$ cat src/rtl/backscatter_modulator.sv
// backscatter_modulator
// Sequences one backscatter packet (GUARD symbols, then NUM_BITS data symbols),
// generates a square-wave frequency-shift carrier and applies phase codewords:
// data bit 0 keeps the carrier phase, data bit 1 inverts it. It also drives the
// payload source's trigger/sending strobes so both blocks share symbol boundaries.
//
// Build option: define BACKSCATTER_GUARD_TONE_EN to radiate the bare carrier
// during GUARD (lets the receiver lock). Without it rf_switch stays 0 during
// GUARD, but the carrier still runs so data-phase timing is identical.

module backscatter_modulator #(
    parameter int SYMBOL_CYCLES = 50,
    parameter int HALF_PERIOD   = 5,
    parameter int GUARD_SYMBOLS = 4,
    parameter int NUM_BITS      = 144,
    parameter int SAMPLE_OFFSET = 1
) (
    input  logic        clock,
    input  logic        reset,
    input  logic        enable,
    input  logic        data_in,
    output logic        src_trigger,
    output logic        src_sending,
    output logic        rf_switch,
    output logic        symbol_strobe,
    output logic [15:0] bit_count,
    output logic        busy,
    output logic        done
);

    localparam logic [15:0] SYM_LAST   = 16'(SYMBOL_CYCLES - 1);
    localparam logic [15:0] HALF_LAST  = 16'(HALF_PERIOD - 1);
    localparam logic [15:0] GUARD_LAST = 16'(GUARD_SYMBOLS - 1);
    localparam logic [15:0] LAST_BIT   = 16'(NUM_BITS);
    localparam logic [15:0] SAMPLE_AT  = 16'(SAMPLE_OFFSET);

    typedef enum logic [1:0] {
        ST_IDLE     = 2'd0,
        ST_GUARD    = 2'd1,
        ST_MODULATE = 2'd2,
        ST_DONE     = 2'd3
    } state_t;

    state_t      state;
    state_t      next_state;
    logic [15:0] sym_cnt;
    logic [15:0] half_cnt;
    logic [15:0] guard_cnt;
    logic        cur_bit;
    logic        carrier;
    logic        rf_next;
    logic        sym_wrap;
    logic        half_wrap;
    logic        active;
    logic        next_active;

    assign sym_wrap    = (sym_cnt == SYM_LAST);
    assign half_wrap   = (half_cnt == HALF_LAST);
    assign active      = (state == ST_GUARD) || (state == ST_MODULATE);
    assign next_active = (next_state == ST_GUARD) || (next_state == ST_MODULATE);

    // Next-state decode, Moore strobes and the value rf_switch takes next cycle
    always_comb begin
        // NOTE: every signal written here gets a default first; a path that
        // leaves one unassigned would infer a latch.
        next_state    = state;
        src_trigger   = 1'b0;
        src_sending   = 1'b0;
        busy          = 1'b0;
        symbol_strobe = 1'b0;
        rf_next       = 1'b0;

        case (state)
            ST_IDLE: begin
                if (enable) next_state = ST_GUARD;
            end
            ST_GUARD: begin
                src_trigger = 1'b1;
                busy        = 1'b1;
                if (!enable)
                    next_state = ST_IDLE;
                else if (sym_wrap && (guard_cnt == GUARD_LAST))
                    next_state = ST_MODULATE;
            end
            ST_MODULATE: begin
                src_trigger   = 1'b1;
                src_sending   = 1'b1;
                busy          = 1'b1;
                symbol_strobe = (sym_cnt == 16'd0);
                if (!enable)
                    next_state = ST_IDLE;
                else if (sym_wrap && (bit_count == LAST_BIT))
                    next_state = ST_DONE;
            end
            ST_DONE: begin
                // Holds here while enable stays high so a packet never retriggers.
                if (!enable) next_state = ST_IDLE;
            end
            default: next_state = ST_IDLE;
        endcase

        // rf_switch is registered, so it is chosen by the state being entered;
        // that forces it low on the very edge that aborts or completes.
        case (next_state)
            ST_MODULATE: rf_next = carrier ^ cur_bit;
            ST_GUARD: begin
`ifdef BACKSCATTER_GUARD_TONE_EN
                rf_next = carrier;
`else
                rf_next = 1'b0;
`endif
            end
            default: rf_next = 1'b0;
        endcase
    end

    // State register, registered RF drive and the one-cycle completion pulse
    always_ff @(posedge clock or negedge reset) begin
        // NOTE: sequential state uses non-blocking assignments so every register
        // samples the pre-edge values regardless of statement order.
        if (!reset) begin
            state     <= ST_IDLE;
            rf_switch <= 1'b0;
            done      <= 1'b0;
        end else begin
            state     <= next_state;
            rf_switch <= rf_next;
            done      <= (state == ST_MODULATE) && (next_state == ST_DONE);
        end
    end

    // Symbol, guard and carrier counters plus the sampled data bit
    always_ff @(posedge clock or negedge reset) begin
        if (!reset) begin
            sym_cnt   <= 16'd0;
            half_cnt  <= 16'd0;
            guard_cnt <= 16'd0;
            bit_count <= 16'd0;
            cur_bit   <= 1'b0;
            carrier   <= 1'b0;
        end else if (active && next_active) begin
            // Carrier free-runs across symbol and GUARD->MODULATE boundaries.
            if (half_wrap) begin
                half_cnt <= 16'd0;
                carrier  <= ~carrier;
            end else begin
                half_cnt <= half_cnt + 16'd1;
            end

            sym_cnt <= sym_wrap ? 16'd0 : sym_cnt + 16'd1;

            if (state == ST_GUARD && sym_wrap)
                guard_cnt <= guard_cnt + 16'd1;

            if (state == ST_MODULATE) begin
                if (sym_cnt == 16'd0)
                    bit_count <= bit_count + 16'd1;
                if (sym_cnt == SAMPLE_AT)
                    cur_bit <= data_in;
            end
        end else begin
            // Not running: carrier and counters sit at zero so the next packet
            // starts with carrier=0 and a fresh half-period.
            sym_cnt   <= 16'd0;
            half_cnt  <= 16'd0;
            guard_cnt <= 16'd0;
            carrier   <= 1'b0;
            // Packet start or abort clears the data-side state; a normal
            // completion keeps bit_count visible until the next packet.
            if ((state == ST_IDLE && next_state == ST_GUARD) ||
                (active && next_state == ST_IDLE)) begin
                bit_count <= 16'd0;
                cur_bit   <= 1'b0;
            end
        end
    end

endmodule

$ cat config.mk
export PLATFORM = ihp-sg13g2
export DESIGN_NAME = backscatter_modulator
export DESIGN_NICKNAME = d
export VERILOG_FILES = /design/src/rtl/backscatter_modulator.sv
export SDC_FILE = /design/constraint.sdc
export NUM_CORES = 1
export LEC_CHECK = 0
export BUFFER_PORTS_ARGS = -buffer_cell sg13g2_buf_2
export CAP_MARGIN = 25
export CORE_AREA = 25 25 152 117
export CTS_BUF_LIST = sg13g2_buf_8 sg13g2_buf_16
export DETAILED_ROUTE_END_ITERATION = 10
export DIE_AREA = 0 0 177 142
export PLACE_DENSITY = 0.92
export SYNTH_ARGS = -nofsm -noshare
export SYNTH_HDL_FRONTEND = slang
export SYNTH_SLANG_ARGS = --single-unit
$ cat constraint.sdc
create_clock -name clock -period 3.3 [get_ports clock]
set_clock_uncertainty 0.2 [all_clocks]
set_input_delay 0 -clock clock [delete_from_list [all_inputs] [get_ports clock]]
set_output_delay 0 -clock clock [all_outputs]
set_load 0.02 [all_outputs]
======== Yosys cells after proc, flatten, opt, wreduce, memory -nomap -nowiden ========
Index checks and enable logic that the tools add are counted.
word-level totals
  input port bits ......................... 4
  word-level logic and storage cells ...... 75
  output and inout port bits .............. 22
  register bits after elaboration ......... 70
cells by class
  bitwise gates (word level) .............. 2
  eq/ne operators ......................... 16
  add/subtract/negate cells ............... 4
  reductions and logical operators ........ 17
  multiplexer cells ....................... 27
operators by type and width
  operator               number
  $mux 16                10
  $add 16x1->16 const B  4
  $eq 16x1->1 const B    1
  $eq 16x2->1 const B    1
  $eq 16x3->1 const B    1
  $eq 16x6->1 const B    1
  $eq 16x8->1 const B    1
  $logic_not 16->1       1
  $mux 2                 6
  $mux 1                 10
  $eq 2x2->1 const B     4
  $pmux 2 s4             1
  $logic_and 1x1->1      7
  $ne 2x2->1 const B     3
  $reduce_and 3->1       2
  $eq 2x1->1 const B     2
  $logic_not 2->1        2
  $ne 2x1->1 const B     2
  $logic_or 1x1->1       3
  $reduce_bool 2->1      1
  $reduce_or 2->1        1
  $not 1->1              1
  $xor 1x1->1            1

======== Longest topological paths before layout ========
Gate-level depths: netlist of the first run.
  depth in word-level cells ............... 10
  depth in mapped cells ................... 8
  mapped depth without buffers ............ 7

======== Worst setup path before layout of the first run ========
OpenSTA, ideal clock, no wires.
  path kind ............................... register to register
  start point ............................. register sym_cnt[2]
  end point ............................... register bit_count[10]
  buffers on the path ..................... 2
  data required time ...................... 2.972 ns
  clock period less this slack ............ 1.579 ns
  arrival ................................. 1.251 ns
  setup time .............................. 0.128 ns
  path slack .............................. 1.721 ns
  stages on the path, launching flop included .. 9
  path through ............................ dfrbpq_1 -> nor4_2 -> nand4_1 -> buf_4 -> nor4_2 -> nor2b_2 -> buf_2 -> o21ai_1 -> o21ai_1
between the ends
  cells in the longest elaborated chain, start to end .. 10
  elaborated cells between the ends (all ways) .. 22
  classes of those cells .................. eq/ne (5); mux (6); reduce/logical (11)
ends and longest elaborated chain
  element                                                                  line      source
  start: declaration                                                       46        logic [15:0] sym_cnt;
  start signal: assignment                                                 150       sym_cnt <= sym_wrap ? 16'd0 : sym_cnt + 16'd1;
  $eq 16x6->1                                                              57        assign sym_wrap = (sym_cnt == SYM_LAST);
  $logic_and 1x1->1 (on tied branches)                                     92, 82
  $mux 2 (on tied branches)                                                92, 82
  $mux 2 (on tied branches)                                                90, 80
  $pmux 2 s4                                                               73        case (state)
  $eq 2x1->1 (tied with other cells)                                       60, 170
  $logic_or 1x1->1 (tied with other cells)                                 60        assign next_active = (next_state == ST_GUARD) || (next_state == ST_MODULATE);
  $logic_and 1x1->1 / $logic_or 1x1->1 (equally long branches)             141, 170
  $ne 2x2->1 (no source line) / $reduce_bool 2->1 (equally long branches)  --
  $reduce_and 3->1 (no source line)                                        --
  end signal: assignment                                                   157       bit_count <= bit_count + 16'd1;
  end: declaration                                                         26        output logic [15:0] bit_count,
Several ways; a longest one is shown, not always the timed one.
A chain may end at the register's enable or synchronous reset.

======== Worst setup path after layout of the first run ========
  start point ............................. register sym_cnt[9]
  end point ............................... register guard_cnt[6]
between the ends
  cells in the longest elaborated chain, start to end .. 9
  elaborated cells between the ends (all ways) .. 15
  classes of those cells .................. eq/ne (4); mux (6); reduce/logical (5)
ends and longest elaborated chain
  element                                                        line    source
  $eq 16x6->1 *                                                  57
  $logic_and 1x1->1 (on tied branches)                           92, 82
  $mux 2 (on tied branches)                                      92, 82
  $mux 2 (on tied branches)                                      90, 80
  $pmux 2 s4                                                     73
  $eq 2x1->1 / $eq 2x2->1 (equally long branches)                60
  $logic_or 1x1->1                                               60
  $logic_and 1x1->1                                              141     end else if (active && next_active) begin
  $ne 2x1->1 (no source line) / $mux 16 (equally long branches)  --
  end signal: assignment                                         153     guard_cnt <= guard_cnt + 16'd1;
  end: declaration                                               48      logic [15:0] guard_cnt;
Mark *: on every way between the ends. The rest lies on a longest branch, timed or not.

==> flow_summary.ini, run 1 <==
[yosys]
synth_most_common_cell = dfrbpq_1
ys_top_cells_by_count = dfrbpq_1 (70), nor2_1 (58), nand2_1 (35)
synth_area_um2 = 6640
avgSynthCellArea_um2 = 17.3
yosysWarnings = 1
muxShareOfSynthArea = 0.00273
synth_simple_gate_area_frac = 0.284
netlist_top_cells_area = dfrbpq_1 (52%), xor2_1 (7.0%), nor2_1 (6.3%)
syn_inst = 383
synth_xor_area_frac = 0.109
synth.distinct_cells = 33
synth_seq_cells = 70
synth_top_area_frac = 0.517
yosysTopAreaCell = dfrbpq_1
synth_seq_area_share = 0.517
synth_compound_area_frac = 0.0500
synth_comb_area_leader = simple AND/OR/NAND/NOR gates
synth_nets = 387
synth_ff_type = dfrbpq_1

[pwr]
power.leakage_nw = 257
p_total_w = 0.00222
power.internal_w = 0.00190
p_switching_w = 0.000325
pwr-share-seq = 0.520
comb_power_share = 0.019
ir_drop_v = 0.00361
cellPowerDensity_nw_per_um2 = 287
clockPowerShare = 0.461
sw_frac_of_total = 0.146

[global_route]
overflow = 0
gr-usage-all-layers = 0.0672
grt_pass1_wl_um = 19300
grt_max_degree = 17
grt_pass1_vias = 3014
antenna_found_initial = 0

[worst_setup_path]
startpoint_type = register
crit_fanout = 8
cp.arrival_ns = 2.01
critPathRequiredTime_ns = 3.27
cp_slowest_cell = nor4_2
crit_buf_inv = 1
critical_path_class = reg -> reg
cp_top_family = simple AND/OR/NAND/NOR gates
slowest_delay_ns = 0.37
crit_chain = nor4_2 -> nand4_1 -> buf_1 -> nor4_2 -> nand4_1 -> xor2_1 -> nor2_2
end_kind = register

[clocking]
path_clk_slew_ns = 0.03
cts_buffer_depth = 2
cts_root_buf = buf_8
h-tree-depth = 4
cts_tree = built
cts_num_sinks = 70
clk_latency_ns = 0.30
cts_buffers = 17
cts_setup_buffers = 0

[outcome]
violations = fanout limit
status = finished, violations left

[place]
dp_hpwl_um = 8540
place.gp.congestion = 0.481
io_buffers = 25

[job]
drv_cap = 0

[floorplan]
placementRows = 23
die_h_um = 142
n_tap_cell = 0
die_x_um = 177
fp.dieArea_um2 = 25100
initial_core_util = 0.605
io_pins = 26
core_um2 = 11000

[route]
routed_wl_um = 11900
via_per_inst = 6.57
first_pass_iters = 4
ant_nets = 0
drt_first_iter_violations = 243
vias = 2971
drcViolationCount = 0
wl_per_cell_um = 26.3

[min_path]
hp-class = in -> async

[sta]
fmax_mhz = 491
hold_viol = 0
slew_violations = 0
grt_setup_unrepaired = false
finalCriticalPeriod_ns = 2.04
fin_crit_sh = 0.617
worst_slew_pin_slew_ns = 0.482
setup_tns_ns = 0
drv_fanout = 1
relSlewSlack = 0.808
final-setup-viol-count = 0

[finish]
syn_to_final_growth_pct = 16.7
num_antenna_cells = 0
drive_gt1_frac = 0.117
final_nets = 448
==> metrics by stage <==
| step | std cells | setup WS (ns) | hold WS (ns) | utilization | area [um2] |
|---|---|---|---|---|---|
| after global routing | 452 | 1.16 | 0.114 | 0.706 | 7740 |
| after detailed placement | 421 | 1.34 | 0.000932 | 0.626 | 6870 |
| after global placement | 421 | 1.41 | -0.0140 | 0.626 | 6870 |
| after floorplan | 383 | 1.72 | -0.115 | - | 6640 |
| final | 452 | 1.26 | 0.121 | 0.706 | 7740 |
| after CTS | 452 | 1.30 | 0.110 | 0.706 | 7740 |
==> layout by cell type, fill, tap and decap left out, types with 5 or more instances in the layout <==
cell      synthesis  layout
nor4_2            7       7
nand4_1          14      14
or2_1             6       6
dfrbpq_1         70      70
nor4_1           15      15
o21ai_1          26      26
inv_1            13      23
a21oi_1           8       8
buf_1             4      25
and2_1            5       5
and4_1            9       9
xnor2_1          18      18
buf_16            0      16
buf_2             2      25
nand3_1          25      25
nor3_1            7       7
nor2_1           58      58
nand2_1          35      35
xor2_1           32      32
==> per-layer routing <==
metal	vias to the layer above	global-route usage	routed length [um]
Metal4	5	0.00271	443
Metal1	1507	-	-
Metal5	-	0	27
Metal2	1371	0.172	6440
Metal3	88	0.103	4960
==> flip-flops by register name, indices dropped and copies added (netlist names) <==
register / cells
rf_switch: 1
carrier: 1
guard_cnt: 16
bit_count: 16
sym_cnt: 16
cur_bit: 1
state: 2
done: 1
half_cnt: 16
==> power groups by stage <==
| stage | registers [W] | logic [W] | clock network, W |
|---|---|---|---|
| 6_report | 0.00115 | 0.0000422 | 0.00102 |
| 5_1_grt | 0.00115 | 0.0000466 | 0.00107 |
| 4_1_cts | 0.00115 | 0.0000417 | 0.00103 |
| 3_5_place_dp | 0.00116 | 0.0000387 | 0 |
| 3_3_place_gp | 0.00116 | 0.0000375 | 0 |
| 2_1_floorplan | 0.00116 | 0.0000228 | 0 |
==> cell type report <==
type	count	area (um2)
Sequential cell	70	3430
Fill cell	467	3230
Multi-Input combinational cell	287	2960
Clock buffer	17	749
Timing Repair Buffer	54	474
Inverter	14	78.0
Clock inverter	10	54.4
==> worst paths after layout <==
| path | startpoint | endpoint | depth (start not counted) | slack [ns] |
|---|---|---|---|---|
| min in group clock | half_cnt[0] | half_cnt[0] | 1 | 0.13 |
| worst max register to register | sym_cnt[9] | guard_cnt[6] | 7 | 1.26 |
| worst max-delay path | sym_cnt[9] | guard_cnt[6] | 7 | 1.26 |
| worst min register to register | half_cnt[0] | half_cnt[0] | 1 | 0.13 |
| max in group asynchronous | reset | bit_count[7] | 5 | 2.01 |
| worst min-delay path | reset | half_cnt[6] | 2 | 0.12 |
==> logic make-up (layout without fill, tap and decap cells) <==
| kind of cell | count (synthesis) | count (layout) |
|---|---|---|
| AOI/OAI and AO/OA | 36 | 36 |
| and+or+nand+nor | 200 | 200 |
| xor gates and xnor gates | 50 | 50 |
| DFF | 70 | 70 |
| buffers and inverters | 26 | 95 |
| muxes | 1 | 1 |
==> worst register-to-register path, stage delays in order, from the launching register on <==
cell	delay, ns
dfrbpq_1	0.21
nor4_2	0.20
nand4_1	0.27
buf_1	0.23
nor4_2	0.37
nand4_1	0.25
xor2_1	0.15
nor2_2	0.05
==> timing repair <==
item                                   in CTS  in global routing
gates resized for setup                     0                  0
hold buffers                                4                  0
endpoints found under the hold margin      26                  0
Power figures use the tool's default switching activity.
==> run 2, diff against run 1 <==
Settings changed: ABC_AREA set to 1, CORE_AREA 25 25 152 117 to 25 25 158 122, DIE_AREA 0 0 177 142 to 0 0 183 147, PLACE_DENSITY 0.92 to 0.88.
Clock period 3.3 ns to 1.7 ns, I/O delays scaled along.
==> flow_summary.ini, run 2 <==
[worst_setup_path]
critPathRequiredTime_ns = 1.67
reg2reg_to = carrier
r2r_setup_slack_ns = -0.33
regToRegStartpoint = state[0]
end_kind = register
cp.arrival_ns = 2.00
crit_end = carrier
startpoint_type = register
reg2regPathDepth = 12
worstSetupStartpoint = state[0]
critical_path_class = reg -> reg
crit_fanout = 7

[clocking]
h-tree-depth = 4
path_clk_slew_ns = 0.03
clk_latency_ns = 0.30
cts_root_buf = buf_8
cts_tree = built
cts_buffer_depth = 2
cts_num_sinks = 70
cts_buffers = 17

[pwr]
sw_frac_of_total = 0.162
cellPowerDensity_nw_per_um2 = 475
pwr-share-seq = 0.504
ir_drop_v = 0.00423
p_switching_w = 0.000721
power.internal_w = 0.00374
comb_power_share = 0.039
power.leakage_nw = 288
clockPowerShare = 0.457

[route]
drt-metal2-wl_um = 9350
wl_metal4_um = 2950
first_pass_iters = 5
drcViolationCount = 0
vias = 4133
via_per_inst = 6.76
routed_wl_um = 19100
wl_per_cell_um = 31.2
ant_nets = 0
drt_first_iter_violations = 645
metal3_length_um = 6730

[global_route]
grt_max_degree = 17
antenna_found_initial = 0
overflow = 0
grt_pass1_wl_um = 24700
gr-usage-all-layers = 0.0808
grt_pass1_vias = 3694

[place]
place.gp.congestion = 0.500
io_buffers = 25
place_area_um2 = 7240
place_ws_ns = -0.0845
dp_hpwl_um = 9190

[floorplan]
placementRows = 25
fp.dieArea_um2 = 26900
core_um2 = 12500
io_pins = 26
n_tap_cell = 0
initial_core_util = 0.525
die_h_um = 147
die_x_um = 183

[sta]
drv_fanout = 1
slew_violations = 0
finalCriticalPeriod_ns = 2.03
worst_slew_pin_slew_ns = 0.301
relSlewSlack = 0.880
grt_setup_unrepaired = true
fmax_mhz = 493
fin_ws_ns = -0.329
final-setup-viol-count = 66
fin_crit_sh = 1.19
hold_viol = 0
setup_tns_ns = -17.24

[finish]
drive_gt1_frac = 0.376
final_nets = 607
syn_to_final_growth_pct = 42.9
finish.instance_area_um2 = 9400
postLayoutCoreUtil = 0.751
most-common-layout-cells = buf_1 (96), nor2_1 (61), dfrbpq_1 (57)
num_antenna_cells = 0
mostFrequentLayoutCell = buf_1

[yosys]
synth_nets = 446
syn_inst = 442
synth_area_um2 = 6580
synth_top_area_frac = 0.522
ys_top_cells_by_count = nor2_1 (74), dfrbpq_1 (70), nand2_1 (64)
netlist_top_cells_area = dfrbpq_1 (52%), nor2_1 (8.2%), nand2_1 (7.1%)
yosysTopAreaCell = dfrbpq_1
synth_seq_cells = 70
yosysWarnings = 1
synth.distinct_cells = 30
synth_ff_type = dfrbpq_1
avgSynthCellArea_um2 = 14.9
synth_most_common_cell = nor2_1
synth_seq_area_share = 0.522

[outcome]
violations = fanout limit, setup timing
status = finished, violations left

[min_path]
hp-class = reg -> reg

[job]
drv_cap = 0
## run 2: changes by cell type in the layout (fill, tap and decap cells not counted), moves of 12 or more
cell      delta
nor3_2      +46
dfrbpq_2    +13
nor2_2      +18
dfrbpq_1    -13
nand2_2     +46
nand2_1     -12
buf_1       +71
xor2_1      -32
inv_1       +30
nor4_1      -12
o21ai_1     -12
## run 2: area by class of cell
class	instances	area, um2
sequential	70	3450
multi-input combinational	306	3290
fill	446	3120
timing repair buffer	151	1500
clock buffer	17	749
inverter	57	343
clock inverter	10	54.4
## run 2: kinds of logic after synthesis
logic type	Yosys count	synth area share
AND/OR/NAND/NOR	265	0.350
flip-flops	70	0.522
AO/OA/AOI/OAI	33	0.0477
XOR/XNOR	8	0.0177
buffers and inverters	66	0.0626
## run 2: power by group through the flow
stage,logic (W),clock network [W],registers (W)
2_1_floorplan,0.0000444,0,0.00227
3_3_place_gp,0.0000910,0,0.00226
3_5_place_dp,0.0000937,0,0.00226
4_1_cts,0.000125,0.00202,0.00225
5_1_grt,0.000184,0.00211,0.00225
6_report,0.000176,0.00204,0.00225
## run 2: how the worst min path moves through the flow
stage / from / end / slack [ns] / cells past startpoint
finish: half_cnt[0] / half_cnt[0] / 0.08 / 1
global route: half_cnt[0] / half_cnt[0] / 0.09 / 1
CTS: sym_cnt[0] / sym_cnt[0] / 0.07 / 1
detailed placement: enable / state[1] / 0.04 / 3
global placement: enable / state[1] / 0.03 / 3
floorplan: reset / bit_count[10] / -0.10 / 0
## run 2: worst max-delay path, stage by stage, from the launching register on
cell and delay, ns:
dfrbpq_1 0.23, nand2_1 0.15, nor3_2 0.17, nor2b_2 0.17, nand3_1 0.15, nand2_2 0.08
nand3_1 0.15, nand2_2 0.07, nand2_2 0.11, buf_8 0.14, buf_8 0.08, nor3_2 0.10
a21o_1 0.10
## run 2: what timing repair did
| item | CTS | global route |
|---|---|---|
| pin swaps | 18 | 32 |
| resized for setup | 63 | 104 |
| endpoints found under the setup margin | 66 | 67 |
| setup buffers | 33 | 23 |
| hold buffers | 5 | 0 |
| hold endpoints to repair | 24 | 0 |
## run 2: metal layers
metal | share of wire | global-route usage
Metal3 | 0.35 | 0.105
Metal4 | 0.15 | 0.0120
Metal2 | 0.49 | 0.221
Metal5 | 0.0015 | 0
## run 2: stage by stage
stage	hold slack [ns]	total power (W)	std cells
floorplan	-0.103	0.00231	442
global placement	0.0308	0.00235	527
detailed placement	0.0426	0.00236	527
CTS	0.0739	0.00439	592
global route	0.0903	0.00455	611
finish	0.0797	0.00446	611
==> run 3, diff against run 2 <==
Settings changed: RECOVER_POWER set to 25.
==> flow_summary.ini, run 3 (synthesized netlist as in run 2, its figures left out) <==
[place]
io_buffers = 25
dp_hpwl_um = 9190
place.gp.congestion = 0.500

[sta]
grt_setup_unrepaired = true
finalCriticalPeriod_ns = 2.05
slew_violations = 0
final-setup-viol-count = 66
worst_slew_pin_slew_ns = 0.318
drv_fanout = 1
fin_ws_ns = -0.352
fmax_mhz = 487
fin_crit_sh = 1.21
relSlewSlack = 0.873
hold_viol = 0

[clocking]
h-tree-depth = 4
cts_buffer_depth = 2
cts_num_sinks = 70
clk_latency_ns = 0.30
path_clk_slew_ns = 0.03
cts_tree = built
cts_root_buf = buf_8
cts_buffers = 17

[worst_setup_path]
end_kind = register
r2r_setup_slack_ns = -0.35
crit_fanout = 7
critical_path_class = reg -> reg
startpoint_type = register
cp.arrival_ns = 2.02
critPathRequiredTime_ns = 1.67

[route]
drcViolationCount = 0
vias = 4126
routed_wl_um = 19000
drt_first_iter_violations = 646
ant_nets = 0
via_per_inst = 6.75
first_pass_iters = 5
wl_per_cell_um = 31.1

[outcome]
violations = fanout limit, setup timing
status = finished, violations left

[finish]
final_nets = 607
num_antenna_cells = 0
most-common-layout-cells = buf_1 (102), nor2_1 (61), dfrbpq_1 (57)
mostFrequentLayoutCell = buf_1
syn_to_final_growth_pct = 42.7
drive_gt1_frac = 0.367
postLayoutCoreUtil = 0.750

[min_path]
hp-class = reg -> reg

[floorplan]
fp.dieArea_um2 = 26900
core_um2 = 12500
placementRows = 25
io_pins = 26
die_x_um = 183
die_h_um = 147
initial_core_util = 0.525
n_tap_cell = 0

[global_route]
grt_pass1_wl_um = 24700
grt_pass1_vias = 3694
overflow = 0
gr-usage-all-layers = 0.0808
grt_max_degree = 17
antenna_found_initial = 0

[pwr]
p_total_w = 0.00446
cellPowerDensity_nw_per_um2 = 475
power.leakage_nw = 287
ir_drop_v = 0.00422

[job]
drv_cap = 0
run 3: path summary, 6_finish.rpt:
| path | start | end | depth (start not counted) |
|---|---|---|---|
| setup / recovery | state[0] | carrier | 12 |
| hold / removal | half_cnt[0] | half_cnt[0] | 1 |
| setup reg to reg | state[0] | carrier | 12 |
| hold reg to reg | half_cnt[0] | half_cnt[0] | 1 |
| max in group asynchronous | reset | sym_cnt[0] | 4 |
| min in group asynchronous | reset | guard_cnt[12] | 2 |
run 3: cell type report:
| type | instances | area, um2 |
|---|---|---|
| Timing Repair Buffer | 151 | 1490 |
| Clock inverter | 10 | 54.4 |
| Clock buffer | 17 | 749 |
| Inverter | 57 | 343 |
| Fill cell | 449 | 3130 |
| Sequential cell | 70 | 3450 |
| Multi-Input combinational cell | 306 | 3290 |
run 3: per-layer routing:
metal / part of all wire / up-vias / track usage / wire (um)
Metal2: 0.49 / 1938 / 0.221 / 9390
Metal1: - / 1807 / - / -
Metal4: 0.15 / 8 / 0.0120 / 2860
Metal3: 0.35 / 373 / 0.105 / 6690
Metal5: 0.0020 / - / 0 / 38
run 3: per-stage QoR:
step	hold slack, ns	setup TNS (ns)	area [um2]	cells	worst slack (ns)
6_report	0.0828	-17.86	9390	611	-0.352
5_1_grt	0.0903	-22.82	9390	611	-0.430
4_1_cts	0.0739	-0.111	8660	592	-0.0161
3_5_place_dp	0.0426	-0.962	7240	527	-0.0845
3_3_place_gp	0.0308	0	7240	527	0.0323
2_1_floorplan	-0.103	-0.0129	6590	442	-0.0129
run 3: report_power, final:
group	total, W	internal, W	switching [W]
clock network	0.00204	0.00142	0.000611
registers	0.00225	0.00224	0.00000753
logic	0.000174	0.0000763	0.0000980
total	0.00446	0.00374	0.000716
run 3: repair_timing:
item                       CTS  global route
hold buffers                 5             0
setup endpoints to repair   66            67
pin swaps                   18            32
setup buffers               33            23
hold endpoints to repair    24             0
resized for setup           63           104
run 3: worst max-delay path, stage by stage, from the launching register on:
cell,delay (ns)
dfrbpq_1,0.23
nand2_1,0.14
nor3_2,0.17
nor2b_2,0.18
nand3_1,0.15
nand2_2,0.08
nand3_1,0.15
nand2_2,0.07
nand2_2,0.11
buf_8,0.14
buf_8,0.08
nor3_2,0.10
a21o_1,0.11
